$ cat src/rtl/switch_send_queue_pkg.sv
// Shared message types and head-FSM encodings for the switch send path.
// The message struct is sized for the default switch configuration and is reused by Switch and VecCore.
package switch_send_queue_pkg;

  localparam int LANE_BITS      = 32;
  localparam int DEF_CORE_SIZE  = 2;
  localparam int DEF_WIDTH      = 16;
  localparam int DEF_ADDR_SIZE  = $clog2(DEF_CORE_SIZE);

  typedef struct packed {
    logic [DEF_ADDR_SIZE-1:0]               core_idx;
    logic [DEF_WIDTH-1:0][LANE_BITS-1:0]    data;
  } msg_t;

  localparam logic [0:0] ST_IDLE    = 1'b0;
  localparam logic [0:0] ST_PRESENT = 1'b1;

endpackage

$ cat src/rtl/switch_send_queue_msg_fifo.sv
// Generic circular message store with wrapping pointers and an occupancy count.
// Push when full and pop when empty are ignored, so callers may gate loosely.
module msg_fifo #(
  parameter int WIDTH      = 33,
  parameter int DEPTH      = 4,
  parameter int COUNT_SIZE = $clog2(DEPTH + 1)
) (
  input  logic                  clock,
  input  logic                  reset,
  input  logic                  push,
  input  logic                  pop,
  input  logic [WIDTH-1:0]      wdata,
  output logic [WIDTH-1:0]      rdata,
  output logic [COUNT_SIZE-1:0] count,
  output logic                  full
);

  localparam int                    PTR_SIZE  = $clog2(DEPTH);
  localparam logic [PTR_SIZE-1:0]   LAST_PTR  = PTR_SIZE'(DEPTH - 1);
  localparam logic [COUNT_SIZE-1:0] DEPTH_CNT = COUNT_SIZE'(DEPTH);

  logic [WIDTH-1:0]      mem_r [DEPTH];
  logic [PTR_SIZE-1:0]   wr_ptr_r;
  logic [PTR_SIZE-1:0]   rd_ptr_r;
  logic [COUNT_SIZE-1:0] count_r;
  logic [COUNT_SIZE-1:0] count_next_s;
  logic                  do_push_s;
  logic                  do_pop_s;

  function automatic logic [PTR_SIZE-1:0] ptr_inc(input logic [PTR_SIZE-1:0] ptr);
    if (ptr == LAST_PTR) begin
      return {PTR_SIZE{1'b0}};
    end else begin
      return ptr + PTR_SIZE'(1);
    end
  endfunction

  // Qualify requests against occupancy and compute the next count.
  always_comb begin
    do_push_s    = push && (count_r != DEPTH_CNT);
    do_pop_s     = pop && (count_r != {COUNT_SIZE{1'b0}});
    count_next_s = count_r;
    case ({do_push_s, do_pop_s})
      2'b10:   count_next_s = count_r + COUNT_SIZE'(1);
      2'b01:   count_next_s = count_r - COUNT_SIZE'(1);
      default: count_next_s = count_r;
    endcase
  end

  // Pointers and count; storage is cleared too so the head reads zero after reset.
  always_ff @(posedge clock or negedge reset) begin
    if (!reset) begin
      wr_ptr_r <= {PTR_SIZE{1'b0}};
      rd_ptr_r <= {PTR_SIZE{1'b0}};
      count_r  <= {COUNT_SIZE{1'b0}};
      for (int i = 0; i < DEPTH; i++) begin
        mem_r[i] <= {WIDTH{1'b0}};
      end
    end else begin
      count_r <= count_next_s;
      if (do_push_s) begin
        mem_r[wr_ptr_r] <= wdata;
        wr_ptr_r        <= ptr_inc(wr_ptr_r);
      end
      if (do_pop_s) begin
        rd_ptr_r <= ptr_inc(rd_ptr_r);
      end
    end
  end

  assign rdata = mem_r[rd_ptr_r];
  assign count = count_r;
  assign full  = (count_r == DEPTH_CNT);

endmodule

$ cat src/rtl/switch_send_queue.sv
// Per-core outbound queue: the core enqueues {dest, vector} and the switch drains the oldest entry
// through a present/acknowledge handshake. Head fields come only from registered storage.
module switch_send_queue
  import switch_send_queue_pkg::*;
#(
  parameter int SWITCH_CORE_SIZE      = 2,
  parameter int SWITCH_WIDTH          = 16,
  parameter int DEPTH                 = 4,
  parameter int SWITCH_CORE_ADDR_SIZE = $clog2(SWITCH_CORE_SIZE),
  parameter int COUNT_SIZE            = $clog2(DEPTH + 1)
) (
  input  logic                                       clock,
  input  logic                                       reset,
  input  logic                                       enq_valid,
  input  logic [SWITCH_CORE_ADDR_SIZE-1:0]           enq_core_idx,
  input  logic [SWITCH_WIDTH-1:0][LANE_BITS-1:0]     enq_data,
  output logic                                       enq_ready,
  output logic                                       send_ready,
  output logic [SWITCH_CORE_ADDR_SIZE-1:0]           send_core_idx,
  output logic [SWITCH_WIDTH-1:0][LANE_BITS-1:0]     send_data,
  input  logic                                       send_ok,
  output logic [COUNT_SIZE-1:0]                      count,
  output logic                                       empty
);

  localparam int                    DATA_BITS = SWITCH_WIDTH * LANE_BITS;
  localparam int                    MSG_BITS  = SWITCH_CORE_ADDR_SIZE + DATA_BITS;
  localparam logic [COUNT_SIZE-1:0] ONE_CNT   = COUNT_SIZE'(1);

  logic [0:0]            state_r;
  logic [0:0]            state_next_s;
  logic                  push_s;
  logic                  pop_s;
  logic                  full_s;
  logic [COUNT_SIZE-1:0] count_s;
  logic [MSG_BITS-1:0]   wdata_s;
  logic [MSG_BITS-1:0]   head_s;

  msg_fifo #(
    .WIDTH      (MSG_BITS),
    .DEPTH      (DEPTH),
    .COUNT_SIZE (COUNT_SIZE)
  ) u_fifo (
    .clock (clock),
    .reset (reset),
    .push  (push_s),
    .pop   (pop_s),
    .wdata (wdata_s),
    .rdata (head_s),
    .count (count_s),
    .full  (full_s)
  );

  // Handshake qualification: acknowledges are honoured only while a head is presented.
  always_comb begin
    push_s  = enq_valid && !full_s;
    pop_s   = send_ok && (state_r == ST_PRESENT);
    wdata_s = {enq_core_idx, enq_data};
  end

  // Head FSM: leave PRESENT only when the pop empties the queue with no refill this cycle.
  always_comb begin
    state_next_s = state_r;
    case (state_r)
      ST_IDLE: begin
        if (push_s) begin
          state_next_s = ST_PRESENT;
        end else begin
          state_next_s = ST_IDLE;
        end
      end
      ST_PRESENT: begin
        if (pop_s && !push_s && (count_s == ONE_CNT)) begin
          state_next_s = ST_IDLE;
        end else begin
          state_next_s = ST_PRESENT;
        end
      end
      default: state_next_s = ST_IDLE;
    endcase
  end

  // FSM state register.
  always_ff @(posedge clock or negedge reset) begin
    if (!reset) begin
      state_r <= ST_IDLE;
    end else begin
      state_r <= state_next_s;
    end
  end

  assign send_ready    = (state_r == ST_PRESENT);
  assign send_core_idx = head_s[MSG_BITS-1 -: SWITCH_CORE_ADDR_SIZE];
  assign send_data     = head_s[DATA_BITS-1:0];
  assign count         = count_s;
  assign empty         = (count_s == {COUNT_SIZE{1'b0}});
  assign enq_ready     = !full_s;

endmodule

$ cat config.mk
export PLATFORM = asap7
export DESIGN_NAME = switch_send_queue
export DESIGN_NICKNAME = d
export VERILOG_FILES = /design/src/rtl/switch_send_queue_pkg.sv /design/src/rtl/switch_send_queue_msg_fifo.sv /design/src/rtl/switch_send_queue.sv
export SDC_FILE = /design/constraint.sdc
export NUM_CORES = 2
export LEC_CHECK = 0
export ABC_CLOCK_PERIOD_IN_PS = 320
export BUFFER_PORTS_ARGS = -buffer_cell BUFx2_ASAP7_75t_R
export CORE_MARGIN = 1
export CORE_UTILIZATION = 43
export CORNER = BC
export DETAILED_ROUTE_END_ITERATION = 10
export HOLD_SLACK_MARGIN = 5.0
export SLEW_MARGIN = 20
export SYNTH_ARGS = -nofsm -noshare
export SYNTH_HDL_FRONTEND = slang
export SYNTH_SLANG_ARGS = --single-unit
$ cat constraint.sdc
# times in ps, capacitances in fF
create_clock -name clock -period 320 [get_ports clock]
set_input_delay 64 -clock clock [delete_from_list [all_inputs] [get_ports clock]]
set_output_delay 64 -clock clock [all_outputs]
set_load 0.5 [all_outputs]
======== After elaboration in Yosys (flattened, before gate mapping) ========
Cells that the tools add are included.
storage, ports and cells
  register bits after elaboration ......... 2060
  word-level logic and storage cells ...... 49
operators by class
  magnitude comparators ................... 3
  add/sub/neg operators ................... 4
  bitwise gates (word level) .............. 3
  reduce and logical (&&, ||, !) cells .... 12
  multiplexer cells ....................... 12
  equal/unequal tests ..................... 7
operator list
  kind                   count
  $bwmux W2052           1
  $mux W513              3
  $bmux W513 S2          1
  $demux W513 S2         1
  $logic_and A1 B1 Y1    7
  $eq A2 B2 Y1 const B   3
  $ge A3 B3 Y1 const B   2
  $not A2 Y3             2
  $pmux W3 S2            1
  $add A2 B1 Y2 const B  2
  $mux W2                2
  $add A3 B1 Y3 const B  1
  $eq A3 B1 Y1 const B   1
  $eq A3 B3 Y1 const B   1
  $logic_not A3 Y1       1
  $lt A3 B1 Y1 const B   1
  $ne A3 B3 Y1 const B   1
  $reduce_bool A3 Y1     1
  $sub A3 B1 Y3 const B  1
  $eq A2 B1 Y1 const B   1
  $logic_not A1 Y1       2
  $mux W1                2
  $pmux W1 S2            1
  $reduce_bool A2 Y1     1
  $not A1 Y1             1

======== Depth between registers and ports, before layout ========
  depth in word-level cells ............... 8
  gate-level depth with buffers ........... 8

======== Hierarchy ========
A second synthesis with hierarchy kept.
unflattened totals
  cells, all modules ...................... 10662
  area total of the unflattened synthesis .. 1519.498 µm²
by module, submodules not included
  module             cells an instance  instances  area an instance (µm²)  seq. area each (µm²)
  msg_fifo           10650              1          1518.303                780.526
  switch_send_queue  12                 1          1.196                   0.379

======== Least setup slack after synthesis ========
OpenSTA, ideal clock, no wires.
  kind .................................... reg2out
  from .................................... register u_fifo.rd_ptr_r[1]
  to ...................................... output send_data[100] (netlist name)
  arrival ................................. 170.0 ps
  stages on the path, launching flop included .. 7
  required time ........................... 256.0 ps
  setup slack ............................. 86.0 ps
  cell sequence ........................... DFFASRHQNx1 BUFx2 INVx1 BUFx2 BUFx2 OA211x2 AO21x1
RTL lines
  item                    RTL line                          text
  start, declared         switch_send_queue_msg_fifo.sv:24  logic [PTR_SIZE-1:0] rd_ptr_r;
  start signal, assigned  switch_send_queue_msg_fifo.sv:54  rd_ptr_r <= {PTR_SIZE{1'b0}};
  start signal, assigned  switch_send_queue_msg_fifo.sv:66  rd_ptr_r <= ptr_inc(rd_ptr_r);
  end, declared           switch_send_queue.sv:20           output logic [SWITCH_WIDTH-1:0][LANE_BITS-1:0] send_data,

==> impl_metrics.toml <==
[outcome]
status = "finished with violations"
violations = "negative setup slack"

[timing]
worst_pin_slew_ps = 269
rsz0062_at_grt = "yes"
tns_ps = -30079
fin_crit_ps = 394
skew_ps = 12.6
finalHoldViolCount = 0
maxSlewViolCount = 0
fin_ws_ps = -74.3
fmax_mhz = 2540
finalCritPeriodShare = 1.23
setup_violations = 550
timing.slew.headroom = 0.161

[power]
p_leak_nw = 979
p_int_w = 0.0404
switching_share = 0.372
pwr-share-comb = 0.548
pwr-share-clk = 0.145
power.density_nw_per_um2 = 31700
p_seq_frac = 0.307
switchingPower_w = 0.0239
ir_worst_vdd_uv = 15600

[clock_tree]
tritoncts = "done"
cts_buffers = 114
numClockSinks = 2060
path_clk_slew_ps = 15
clk_path_buf_depth = 4
cts.htree.levels = 3
clock_latency_ps = 104
cts.root.buffer_cell = "BUFx16f"

[critical_path]
critical_path_class = "register to primary output"
crit_path_end_kind = "primary output"
cp.arrival_ps = 330
required_ps = 256
worst-path-max-fanout = 40
r2r_slack_ps = -35
critPathLaunchType = "register"

[cells_and_area]
fill_cells = 18300
fin_cells = 17700
multi_input_comb_area_um2 = 621
final_common_cell = "BUFx2"
layout_common_cells = "BUFx2 (3,682), AO21x1 (3,034), DFFASRHQNx1 (2,060), TIEHIx1 (2,060), INVx1 (1,545)"
fin_nets = 17500
drive_gt1_frac = 0.342
antenna_cells = 0
area_delta_synth_final_pct = 32.0
utilization = 0.569
register_area_um2 = 781

[die]
core_area_um2 = 3560
die_width_um = 61.8
start_util = 0.431
io_pins = 1036
die_h_um = 61.8
die-area_um2 = 3820
num_rows = 221

[route]
viasPerCell = 7.43
dr.pass1.iters = 5
vias = 132000
drt-initial-drc-count = 3204
antenna_left = 0
routedWlPerCell_um = 2.75
wirelength_um = 48700
drc_errors = 0

[logic_synthesis]
synth_area_um2 = 1540
yosysWarningCount = 1
ys_seq_area_frac = 0.508
netlist.area_leader.share = 0.508
synth-seq-cells = 2060
netlist_instances = 11200
yosys-top-cells-area = "DFFASRHQNx1 (51%), AO21x1 (18%), NOR2x1 (5.8%), INVx1 (4.4%), BUFx2 (4.0%)"
syn_avg_cell_area_um2 = 0.137
synth_cell_types = 26
yosysTopAreaCell = "DFFASRHQNx1"

[grt]
grt_remaining_overflow = 0
track_usage = 0.144
grt_pass1_wl_um = 69800
grt_pass1_vias = 117000
grt_max_degree = 107

[worst_hold_path]
hp-class = "input port to register"

[run]
drv_cap = 0

[place]
place_congestion = 0.589
placed_cells = 14500
port-buffer-count = 1035
dp_hpwl_um = 29900
place_ws_ps = 6.04
logic make-up after synthesis:
| group | synth area share |
|---|---|
| DFF | 0.508 |
| and+or+nand+nor | 0.147 |
| buffers and inverters | 0.0900 |
| AOI/OAI and AO/OA | 0.254 |
| other | 0.0000285 |
| xor gates and xnor gates | 0.000522 |
path summary, 6_finish.rpt:
kind | start | to | cells after the start
min | enq_data[422] | u_fifo.mem_r[1448] | 5
min reg2reg | u_fifo.mem_r[261] | u_fifo.mem_r[261] | 2
min in group asynchronous | reset | u_fifo.mem_r[1897] | 5
max in group asynchronous | reset | u_fifo.mem_r[716] | 7
max reg2reg | u_fifo.wr_ptr_r[1] | u_fifo.mem_r[1131] | 7
max | u_fifo.rd_ptr_r[0] | send_data[472] | 9
what timing repair did:
action	in CTS	in global routing
hold buffers	2796	0
setup buffers	38	70
pin swaps	77	109
gates resized for setup	342	384
gates cloned	49	71
setup endpoints to repair	514	560
hold endpoints to repair	2136	0
power by group through the flow:
stage / clock network (W) / logic, W / registers, W
final: 0.00933 / 0.0352 / 0.0197
after detailed placement: 0 / 0.0295 / 0.0199
after CTS: 0.00935 / 0.0331 / 0.0197
after floorplan: 0 / 0.0226 / 0.0195
after global placement: 0 / 0.0293 / 0.0198
after global routing: 0.00963 / 0.0365 / 0.0200
per-layer routing:
layer	routed length, um	track usage
M4	7550	0.0484
M6	19	0
M5	1310	0.0233
M3	23600	0.294
M2	16200	0.341
M7	1	0
synth_stat cells:
master	number
AND2x2	515
AND3x1	516
AND4x1	2
AO211x2	1
AO21x1	3078
AOI211x1	1
AOI21x1	513
BUFx2	850
BUFx3	11
BUFx6f	52
DFFASRHQNx1	2060
INVx1	1547
INVx2	1
NAND2x1	517
NAND2x2	1
NOR2x1	1026
OA211x2	517
OA21x2	4
OAI21x1	1
OR2x2	3
OR3x1	2
OR4x1	3
OR5x1	1
TIEHIx1	1
XNOR2x2	4
XOR2x2	1
state kept, by name, indices dropped and copies added (netlist names):
signal / count
u_fifo.rd_ptr_r: 2
u_fifo.mem_r: 2052
u_fifo.count: 3
u_fifo.wr_ptr_r: 2
send_ready: 1
worst max-delay path: stages, from the launching register on:
cell and delay (ps):
DFFASRHQNx1 46, BUFx6f 18, BUFx6f 16, BUFx12f 15, BUFx6f 15, BUFx12f 18
NAND2x1 9, OA211x2 29, AO21x1 18, BUFx2 15
metrics by stage:
step,hold slack (ps),instance area [um2],power (W)
2_1_floorplan,46.1,1630,0.0421
3_3_place_gp,47.2,1710,0.0491
3_5_place_dp,47.2,1710,0.0494
4_1_cts,5.04,2000,0.0622
5_1_grt,13.9,2030,0.0661
6_report,25.0,2030,0.0642
area by class of cell:
cell class                      instances  share of cell area
Tie cell                             2060              0.0444
Sequential cell                      2060               0.385
Clock inverter                         34             0.00206
Inverter                             1548              0.0334
Timing Repair Buffer                 4493               0.190
Multi-Input combinational cell       6706               0.306
Tap cell                              665             0.00956
Clock buffer                          169              0.0295
Power figures use the tool's default switching activity.
